File: config.mk
export PLATFORM = asap7
export DESIGN_NAME = piccolo_stream_io
export DESIGN_NICKNAME = d
export VERILOG_FILES = /design/src/rtl/piccolo_stream_io.sv
export SDC_FILE = /design/constraint.sdc
export NUM_CORES = 1
export LEC_CHECK = 0
export ABC_AREA = 1
export BUFFER_PORTS_ARGS = -buffer_cell BUFx2_ASAP7_75t_R
export CAP_MARGIN = 5
export CORE_MARGIN = 1.2
export CORE_UTILIZATION = 30
export CORNER = BC
export DETAILED_ROUTE_END_ITERATION = 6
export PLACE_DENSITY = 0.52
export SYNTH_ARGS = -nofsm -noshare
export SYNTH_HDL_FRONTEND = slang
export SYNTH_SLANG_ARGS = --single-unit
File: constraint.sdc
# times in ps, capacitances in fF
create_clock -name clk -period 160 [get_ports clk]
set_input_delay 16 -clock clk [delete_from_list [all_inputs] [get_ports clk]]
set_output_delay 16 -clock clk [all_outputs]
set_load 2 [all_outputs]
File: src/rtl/piccolo_stream_io.sv
// Stream front/back end for the Piccolo-128 core: packs two 32-bit words into a block,
// strobes the core load, waits out the fixed run time and returns the ciphertext as two words.
module piccolo_stream_io #(
   parameter int unsigned CORE_LATENCY = 6
) (
   input  logic        clk,
   input  logic        reset,
   input  logic        in_valid,
   output logic        in_ready,
   input  logic [31:0] in_data,
   output logic        core_reset,
   output logic [0:63] core_plaintext,
   input  logic [0:63] core_ciphertext,
   output logic        out_valid,
   input  logic        out_ready,
   output logic [31:0] out_data,
   output logic        busy
);

   localparam int unsigned CNT_W = $clog2(CORE_LATENCY) + 1;

   typedef enum logic [2:0] {
      S_IN0,
      S_IN1,
      S_LOAD,
      S_RUN,
      S_OUT0,
      S_OUT1
   } state_e;

   state_e             state_q, state_d;
   logic [CNT_W-1:0]   cnt_q, cnt_d;
   logic [0:63]        pt_q, pt_d;
   logic [0:63]        ct_q, ct_d;
   logic               load;

   always_comb begin
      state_d   = state_q;
      cnt_d     = cnt_q;
      pt_d      = pt_q;
      ct_d      = ct_q;
      in_ready  = 1'b0;
      out_valid = 1'b0;
      out_data  = '0;
      load      = 1'b0;

      unique case (state_q)
         S_IN0: begin
            in_ready = 1'b1;
            if (in_valid) begin
               pt_d[0:31] = in_data;
               state_d    = S_IN1;
            end
         end
         S_IN1: begin
            in_ready = 1'b1;
            if (in_valid) begin
               pt_d[32:63] = in_data;
               state_d     = S_LOAD;
            end
         end
         S_LOAD: begin
            load    = 1'b1;
            cnt_d   = CNT_W'(CORE_LATENCY - 1);
            state_d = S_RUN;
         end
         S_RUN: begin
            // Capture lands CORE_LATENCY edges after the load edge.
            if (cnt_q == '0) begin
               ct_d    = core_ciphertext;
               state_d = S_OUT0;
            end else begin
               cnt_d = cnt_q - CNT_W'(1);
            end
         end
         S_OUT0: begin
            out_valid = 1'b1;
            out_data  = ct_q[0:31];
            if (out_ready) state_d = S_OUT1;
         end
         S_OUT1: begin
            out_valid = 1'b1;
            out_data  = ct_q[32:63];
            if (out_ready) state_d = S_IN0;
         end
         default: state_d = S_IN0;
      endcase

      // Reset forces the idle-facing handshake immediately, not one edge later.
      if (reset) begin
         in_ready  = 1'b1;
         out_valid = 1'b0;
         out_data  = '0;
      end
   end

   always_ff @(posedge clk) begin
      if (reset) begin
         state_q <= S_IN0;
         cnt_q   <= '0;
         pt_q    <= '0;
         ct_q    <= '0;
      end else begin
         state_q <= state_d;
         cnt_q   <= cnt_d;
         pt_q    <= pt_d;
         ct_q    <= ct_d;
      end
   end

   assign core_reset     = reset | load;
   assign core_plaintext = pt_q;
   assign busy           = !reset && (state_q != S_IN0);

endmodule

== Yosys cells after proc, flatten, opt, wreduce, memory -nomap -nowiden ==
Index checks and enable logic that the tools add are counted.

* Input bits: 100
* Output and inout bits: 100
* Word-level logic and storage cells: 46
* Register bits: 135

* Add/sub/neg operators: 1
* Multiplexer cells: 15
* Equal/unequal tests: 11
* Bitwise gates (word level): 1
* Reduce and logical (&&, ||, !) cells: 13

{| class="wikitable"
|+ Operators by type and width
! cell !! count
|-
| $pmux W32 S2 || 1
|-
| $mux W32 || 1
|-
| $pmux W3 S6 || 1
|-
| $mux W3 || 5
|-
| $ne A2 B2 Y1 const B || 6
|-
| $pmux W4 S2 || 1
|-
| $reduce_and A2 Y1 || 4
|-
| $eq A3 B2 Y1 const B || 2
|-
| $eq A3 B3 Y1 const B || 2
|-
| $mux W1 || 5
|-
| $reduce_and A5 Y1 || 1
|-
| $logic_not A4 Y1 || 1
|-
| $mux W4 || 1
|-
| $reduce_or A2 Y1 || 2
|-
| $sub A4 B1 Y4 const B || 1
|-
| $eq A3 B1 Y1 const B || 1
|-
| $logic_not A3 Y1 || 1
|-
| $reduce_bool A3 Y1 || 1
|-
| $reduce_bool A2 Y1 || 1
|-
| $logic_and A1 B1 Y1 || 1
|-
| $logic_not A1 Y1 || 1
|-
| $or A1 B1 Y1 || 1
|}

== Longest topological paths before layout ==
Gate-level depths: netlist of run 1.

* Depth in word-level cells: 4
* Mapped depth: 8
* Gate-level depth less buffers: 6

== Least setup slack after synthesis of run 1 ==
No wires, ideal clock.

* Path kind: register to register
* From: reg state_q[2]
* To: reg ct_q[41] (netlist bit)
* Library setup time: 11.6 ps
* Buffers on the path: 1
* Clock period less this slack: 180.2 ps
* Data required time: 148.4 ps
* Data arrival time: 168.6 ps
* Path slack: -20.2 ps
* Stages on the path, launching flop included: 8
* Path through: DFFHQNx1 -> INVx3 -> NOR2x2 -> NAND2x2 -> NOR2x2 -> BUFx12f -> NAND2x2 -> AOI21x1

* Word-level cells in the longest chain between the ends: 2

{| class="wikitable"
|+ RTL lines
! item !! line !! text
|-
| start, declared || 31 || <nowiki>state_e state_q, state_d;</nowiki>
|-
| start signal, assigned || 104 || <nowiki>state_q <= state_d;</nowiki>
|-
| $eq A3 B2 Y1 || 47 || <nowiki>unique case (state_q)</nowiki>
|-
| $reduce_and A2 Y1 (no source line) || -- ||
|-
| end signal, assigned || 107 || <nowiki>ct_q <= ct_d;</nowiki>
|-
| end, declared || 34 || <nowiki>logic [0:63] ct_q, ct_d;</nowiki>
|}

Every way passes these cells.
A chain may end at the register's enable or synchronous reset.

== Final worst setup path of run 1 ==
* From: reg state_q[2]
* To: out out_data[17]

* Word-level cells in the longest chain between the ends: 3
* Elaborated cells on any way between the ends: 4

{| class="wikitable"
|+ RTL lines
! item !! line !! text
|-
| $eq A3 B3 Y1 || 47 ||
|-
| $pmux W32 S2 (*) || 47 ||
|-
| $mux W32 (*) || 90 || <nowiki>if (reset) begin</nowiki>
|-
| end, declared || 16 || <nowiki>output logic [31:0] out_data,</nowiki>
|}

Mark *: on every way between the ends. The rest lies on a longest branch, timed or not.

==> out/metrics.cfg, run 1 <==
[die]
num_io_pins=200
start_util_pct=30.6
die_x_um=20.5
core.rowCount=66
die_h_um=20.5
die-area_um2=420
core_area_um2=321

[cts]
clk_pin_slew_worst_paths_ps=13
clockBufferDepth=2
htree_levels=4
numCtsBuffers=17
cts_tree=done
cts.sinks=135
insertion_delay_ps=61
cts_root_buffer=BUFx4

[detailed_routing]
via_per_inst=5.86
drt_iter0_markers=127
ant_nets=0
dr.pass1.iters=4
drc=0
wl_per_cell_um=1.88
drt-total-wl_mm=2.86
vias=8892

[setup_path]
crit_fanout=6
critPathTopFamily=simple AND/OR/NAND/NOR gates
path_class=reg -> out
worstPathArrival_ps=218
slowest_stage=DFFHQNx2
cp.required_ps=144
start_kind=flip-flop
path_cells=INVx3 -> NAND2x2 -> NOR2x2 -> BUFx6f -> AO22x2 -> AND2x2 -> BUFx3
setup.worst_path.end_class=output pin
max_stage_delay_ps=45
path_buf_inv=3

[global_routing]
grt_pass1_wl_mm=4.28
grt_max_degree=87
overflow=0
grt_pass1_vias=8549
track_usage_pct=8.01

[min_path]
min-delay-path-class=in -> reg

[synth]
ys_top_cells_by_count=135 x DFFHQNx1, 134 x INVx1, 133 x AOI21x1
synth-seq-cells=135
synthDistinctLibCells=24
yosysMostFrequentCell=DFFHQNx1
async_reset_ff_share_pct=0
synth_nets=868
synthCells=768
synth_area_leaders=DFFHQNx1 40%, AOI21x1 16%, AO21x1 6.0%
syn_area_um2=98.2
yosysSeqAreaShare_pct=40.1
synth_top_flop_cell=DFFHQNx1
avgSynthCellArea_um2=0.128
yosys_warnings=1
synth_top_area_cell=DFFHQNx1
synth.top_cell.area_share_pct=40.1

[layout]
drive_gt1_share_pct=62.0
design_area_um2=162
diodes=0
instances_no_fill=1518
final_core_util_pct=50.4
syn_to_final_growth_pct=64.9
num-nets-final=1473

[pwr]
vdd_ir_drop_max_uv=7650
power.density_nw_per_um2=25900
p_leak_nw=111

[placement]
gp_congestion=0.537
post-place-ws_ps=-16.4
place_area_um2=119
dp_hpwl_mm=1.74
dp_cells=1102
io_buffers=199

[sta]
slew_violations=44
fmax_ghz=4.26
setup-violations-final=171
slew_headroom_pct=-31.0
final-hold-violation-count=0
worstMarginPinSlew_ps=419
rsz0062_at_grt=yes
fin_crit_ps=234
finalWorstSetupSlack_ps=-74.5
min_period_over_period_pct=147
timing.setup.tns_ps=-7651
finClkSkew_ps=3.26

[run_status]
outcome=finished, violations left
violations=slew limit, setup timing

[job]
maxCapViolations=0

## registers in the layout, summed over array words and instances, names as in the netlist
name            count
ct_q               64
state_q             3
cnt_q               4
core_plaintext     64
## layer usage
layer / GRT usage, % / routed length [um] / share of wire (%) / vias up
M1: - / - / - / 3669
M7: 0 / 0 / 0 / -
M2: 17.9 / 1140 / 40 / 4705
M6: 0 / 0 / 0 / 0
M4: 2.94 / 233 / 8.2 / 106
M5: 2.06 / 110 / 3.8 / 0
M3: 16.1 / 1370 / 48 / 412
## where the power goes
part | switching [W] | leakage [nW] | internal, W
sequential | 0.0000712 | 22.2 | 0.00143
combinational | 0.000555 | 83.6 | 0.000612
clock | 0.000638 | 5.52 | 0.000896
total | 0.00126 | 111 | 0.00293
## placed cells by master, fill, tap and decap left out, drive strengths merged
master,count
BUF,665
INV,144
DFFHQN,135
AOI21,133
NAND2,79
AO21,67
OAI21,36
AND2,34
OA21,34
AO22,32
NOR2,17
CKINVDC,4
NAND3,2
XOR2,1
OR2,1
AND3,1
AOI211,1
## path summary, 6_finish.rpt
check	slack, ps	cells after the start	to	start
max	-74	7	out_data[17]	state_q[2]
min	2	6	ct_q[43]	core_ciphertext[43]
max reg2reg	-58	11	core_plaintext[42]	state_q[1]
min reg2reg	36	1	core_plaintext[16]	core_plaintext[16]
## logic make-up after synthesis
logic type	count (synthesis)	share of synthesized area, %
and+or+nand+nor	132	13.6
AOI/OAI and AO/OA	303	34.0
xor gates and xnor gates	1	0.163
DFF	135	40.1
buffers and inverters	197	12.2
## stage by stage
| step | power, W | hold WS, ps |
|---|---|---|
| 2_1_floorplan | 0.00206 | 18.7 |
| 3_3_place_gp | 0.00232 | 33.1 |
| 3_5_place_dp | 0.00232 | 33.2 |
| 4_1_cts | 0.00412 | -11.4 |
| 5_1_grt | 0.00431 | 0.141 |
| 6_report | 0.00420 | 2.39 |
## timing repair
| action | in CTS | in global routing |
|---|---|---|
| endpoints found under the setup margin | 168 | 171 |
| pin swaps | 75 | 81 |
| hold buffers | 241 | 71 |
| gates resized for setup | 153 | 81 |
| setup buffers | 42 | 16 |
| cloned | 22 | 6 |
| hold endpoints to repair | 134 | 62 |
## worst register-to-register path, stage by stage (launching register included)
cell	delay, ps
DFFHQNx2	46
BUFx3	17
BUFx6f	13
NAND2x2	10
BUFx3	16
BUFx6f	12
NOR2x2	8
NAND2x2	19
BUFx6f	25
BUFx6f	18
AOI21x1	7
OA21x2	21
## final cells by class
cell class / count / area, um^2
clock buffer: 21 / 4.71
inverter: 137 / 6.12
clock inverter: 11 / 2.03
multi-input combinational: 438 / 50.6
sequential: 135 / 39.4
fill: 1614 / 159
timing repair buffer: 644 / 55.2
tap: 132 / 3.85
Power figures use the tool's default switching activity.
==> inputs of run 2 (changes only) <==
--- a/config.mk
+++ b/config.mk
@@ -13,6 +13,8 @@
 export CORNER = BC
 export DETAILED_ROUTE_END_ITERATION = 6
 export PLACE_DENSITY = 0.52
+export SKIP_CTS_REPAIR_TIMING = 1
+export SLEW_MARGIN = 20
 export SYNTH_ARGS = -nofsm -noshare
 export SYNTH_HDL_FRONTEND = slang
 export SYNTH_SLANG_ARGS = --single-unit
==> run 2 against run 1 <==
Flip-flop and latch count unchanged. Global-route usage decreased by 1.3 points. The run ends with hold timing, setup timing unresolved. Worst setup slack got worse by 4.8 ps. Largest power group unchanged. Fmax decreased by 2.0%.
==> out/metrics.cfg, run 2 (synthesis results as in run 1) <==
[run_status]
outcome=finished, violations left
violations=hold timing, setup timing

[cts]
numCtsBuffers=17
cts_root_buffer=BUFx4
cts_tree=done
clk_pin_slew_worst_paths_ps=12
htree_levels=4
clockBufferDepth=2
cts.sinks=135
insertion_delay_ps=61

[layout]
syn_to_final_growth_pct=52.8
layout_commonest_cell=BUFx2
fillCellCount=1671
drive_gt1_share_pct=55.4
num-nets-final=1357
final_core_util_pct=46.7
diodes=0
final_cell_mix=410 x BUFx2, 133 x INVx1, 133 x AOI21x1

[detailed_routing]
ant_nets=0
drt_iter0_markers=166
topRoutingLayerUsed=M5
wl_per_cell_um=1.83
wirelength_m2_mm=1.09
vias=8253
drt-total-wl_mm=2.57
drc=0
m3WireLength_mm=1.17
wl_m4_um=221
via_per_inst=5.89
dr.pass1.iters=4

[setup_path]
path_class=reg -> out
worstPathArrival_ps=223
setup.worst_path.end_class=output pin
cp.required_ps=144
path_cells=INVx3 -> NAND2x2 -> NOR2x2 -> BUFx3 -> AO22x1 -> AND2x2 -> BUFx2
max_stage_delay_ps=47
start_kind=flip-flop
crit_fanout=6
slowest_stage=DFFHQNx2

[sta]
finalWorstSetupSlack_ps=-79.3
fmax_ghz=4.18
timing.setup.tns_ps=-5899
fin_crit_ps=239
slew_headroom_pct=43.6
worstMarginPinSlew_ps=180
finClkSkew_ps=3.21
final-hold-violation-count=83
rsz0062_at_grt=yes
slew_violations=0
fin_hold_ws_ps=-16.5
min_period_over_period_pct=150
setup-violations-final=168

[placement]
dp_hpwl_mm=1.74
gp_congestion=0.537
io_buffers=199

[die]
start_util_pct=30.6
num_io_pins=200
die-area_um2=420
die_x_um=20.5
die_h_um=20.5
core.rowCount=66
core_area_um2=321

[global_routing]
grt_pass1_wl_mm=3.52
track_usage_pct=6.67
overflow=0
grt_max_degree=87
grt_pass1_vias=6782

[job]
maxCapViolations=0

[pwr]
power.density_nw_per_um2=26900
vdd_ir_drop_max_uv=7790
p_total_w=0.00404
p_leak_nw=99.4

[min_path]
min-delay-path-class=in -> reg

run 2: changes by cell type in the layout (fill, tap and decap cells not counted), sizes merged:
cell	before	now
NOR2	17	16
BUF	665	551
NAND2	79	78
run 2: where the power goes:
group          switching, W  internal [W]  total, W
Clock              0.000630      0.000896   0.00153
Sequential        0.0000698       0.00143   0.00150
Combinational      0.000506      0.000512   0.00102
Total               0.00121       0.00283   0.00404
run 2: final timing paths:
kind	cells after the start	slack (ps)	end	start
worst max-delay path	7	-79	out_data[25]	state_q[2]
worst min register to register	1	36	core_plaintext[16]	core_plaintext[16]
worst max register to register	7	-33	core_plaintext[4]	state_q[1]
worst min-delay path	4	-17	state_q[0]	reset
run 2: layout make-up:
type | count | area [um^2] | area share, %
multi-input combinational | 436 | 48.8 | 32.5
timing repair buffer | 530 | 45.2 | 30.1
sequential | 135 | 39.4 | 26.3
inverter | 137 | 6.08 | 4.05
clock buffer | 21 | 4.71 | 3.14
tap | 132 | 3.85 | 2.56
clock inverter | 11 | 2.03 | 1.35
run 2: layer usage:
metal  up-vias  track usage, %
M7           -               0
M6           0               0
M5           0            2.18
M4         109            3.27
M3         377            11.3
M2        4333            16.2
M1        3434               -
run 2: critical path: cells and delay by family (launching register included):
| family | cells | cell delay, ps |
|---|---|---|
| simple gates | 3 | 48 |
| buf+inv | 3 | 45 |
| flops | 1 | 47 |
| compound gates | 1 | 19 |
run 2: stage by stage:
step | instances | area [um^2] | setup WS, ps
6_report | 1402 | 150 | -79.3
5_1_grt | 1402 | 150 | -88.2
4_1_cts | 1134 | 126 | -84.2
3_5_place_dp | 1102 | 119 | -16.4
3_3_place_gp | 1102 | 119 | -16.0
2_1_floorplan | 768 | 99.5 | -17.5
==> inputs of run 3 (changes only) <==
--- a/config.mk
+++ b/config.mk
@@ -12,7 +12,9 @@
 export CORE_UTILIZATION = 30
 export CORNER = BC
 export DETAILED_ROUTE_END_ITERATION = 6
+export HOLD_SLACK_MARGIN = 8.0
 export PLACE_DENSITY = 0.52
+export REMOVE_ABC_BUFFERS = 1
 export SKIP_CTS_REPAIR_TIMING = 1
 export SLEW_MARGIN = 20
 export SYNTH_ARGS = -nofsm -noshare
==> run 3 against run 2 <==
The flow still finishes with violations (hold timing, setup timing). Largest power group unchanged. Register-to-register slack got worse by 7 ps. Largest cell class is now buffers. Total power up 3.2%. Cell count up 4.9%. Final area grew 4.2%. Critical path type unchanged.
==> out/metrics.cfg, run 3 (synthesis results as in run 1) <==
[run_status]
outcome=finished, violations left
violations=hold timing, setup timing

[cts]
numCtsBuffers=17
cts.sinks=135
insertion_delay_ps=63
cts_tree=done
htree_levels=4
clockBufferDepth=2
cts_root_buffer=BUFx4
clk_pin_slew_worst_paths_ps=13

[global_routing]
grt_pass1_vias=6786
grt_max_degree=46
grt_pass1_wl_mm=3.62
track_usage_pct=6.85
overflow=0

[min_path]
min_path_cells=3
min-delay-path-class=in -> reg

[setup_path]
critPathTopFamily=simple AND/OR/NAND/NOR gates
worstPathArrival_ps=226
crit_fanout=11
cp.depth=7
start_kind=flip-flop
slowest_stage=DFFHQNx1
max_stage_delay_ps=45
cp.required_ps=144
path_class=reg -> out
setup.worst_path.end_class=output pin
reg2reg_slack_ps=-40
path_cells=INVx3 -> NAND2x2 -> NOR2x2 -> BUFx6f -> AO22x1 -> AND2x2 -> BUFx2
path_buf_inv=3
reg2reg_depth=9

[sta]
finClkSkew_ps=4.12
slew_headroom_pct=72.7
timing.setup.tns_ps=-6717
fin_hold_ws_ps=-29.1
rsz0062_at_grt=yes
setup-violations-final=170
final-hold-violation-count=68
fin_crit_ps=242
finalWorstSetupSlack_ps=-81.7
min_period_over_period_pct=151
fmax_ghz=4.14
slew_violations=0
worstMarginPinSlew_ps=87.5

[detailed_routing]
drt-total-wl_mm=2.80
wl_per_cell_um=1.90
drc=0
via_per_inst=5.97
ant_nets=0
dr.pass1.iters=2
drt_iter0_markers=77
vias=8776

[pwr]
switching_share_pct=29.2
pwr-share-comb_pct=27.7
vdd_ir_drop_max_uv=9000
p_leak_nw=107
pwr-share-seq_pct=36.0
clock_power_share_pct=36.4
p_int_w=0.00295
power.density_nw_per_um2=26700
netSwitchingPower_w=0.00122

[layout]
syn_to_final_growth_pct=59.2
instances_no_fill=1471
fillCellCount=1625
num-nets-final=1426
drive_gt1_share_pct=56.4
diodes=0
final_cell_mix=439 x BUFx2, 133 x AOI21x1, 133 x DFFHQNx1
layout_commonest_cell=BUFx2

[placement]
dp_hpwl_mm=1.81
post-place-ws_ps=-17.9
io_buffers=199
gp_congestion=0.540
dp_cells=1112

[die]
start_util_pct=30.6
die_x_um=20.5
die_h_um=20.5
core_area_um2=321
core.rowCount=66
num_io_pins=200
die-area_um2=420

[job]
maxCapViolations=0

## run 3: changes by cell type in the layout (fill, tap and decap cells not counted), sizes merged
cell,delta
CKINVDC,-3
BUF,+70
INV,+1
NAND2,+1
## run 3: power by group through the flow
stage | combinational (W) | sequential [W] | clock [W]
final | 0.00115 | 0.00150 | 0.00152
after global routing | 0.00120 | 0.00150 | 0.00157
after CTS | 0.000790 | 0.00150 | 0.00153
after detailed placement | 0.000789 | 0.00154 | 0
after global placement | 0.000788 | 0.00154 | 0
after floorplan | 0.000465 | 0.00154 | 0
## run 3: layout make-up
class	count	area [um^2]	area share (%)
clock buffer	23	4.90	3.13
clock inverter	9	1.12	0.718
inverter	137	6.11	3.91
multi-input combinational	437	48.0	30.7
sequential	135	39.4	25.2
tap	132	3.85	2.46
timing repair buffer	598	53.0	33.9
## run 3: tightest hold or removal path: cells and delay by family
kind	cells	cell delay, ps
AND/OR/NAND/NOR	1	10
AO/OA/AOI/OAI	1	7
buffers and inverters	1	11
## run 3: stage by stage
stage / hold slack, ps / util (%) / area, um^2 / power, W
6_report: -29.1 / 48.6 / 156 / 0.00417
5_1_grt: -31.6 / 48.6 / 156 / 0.00428
4_1_cts: -34.4 / 38.9 / 125 / 0.00382
3_5_place_dp: 33.9 / 37.0 / 119 / 0.00233
3_3_place_gp: 33.7 / 37.0 / 119 / 0.00233
2_1_floorplan: 10.7 / - / 92.3 / 0.00200
## run 3: worst paths after layout
kind | startpoint | end
max | state_q[2] | out_data[29]
min reg2reg | core_plaintext[19] | core_plaintext[19]
max reg2reg | state_q[1] | core_plaintext[22]
min | core_ciphertext[16] | ct_q[16]
## run 3: routing by layer
layer | track usage (%) | up-vias | routed length, um
M7 | 0 | - | 0
M6 | 0 | 0 | 0
M5 | 1.51 | 0 | 58
M4 | 3.30 | 64 | 291
M3 | 11.8 | 435 | 1290
M2 | 17.1 | 4703 | 1160
M1 | - | 3574 | -
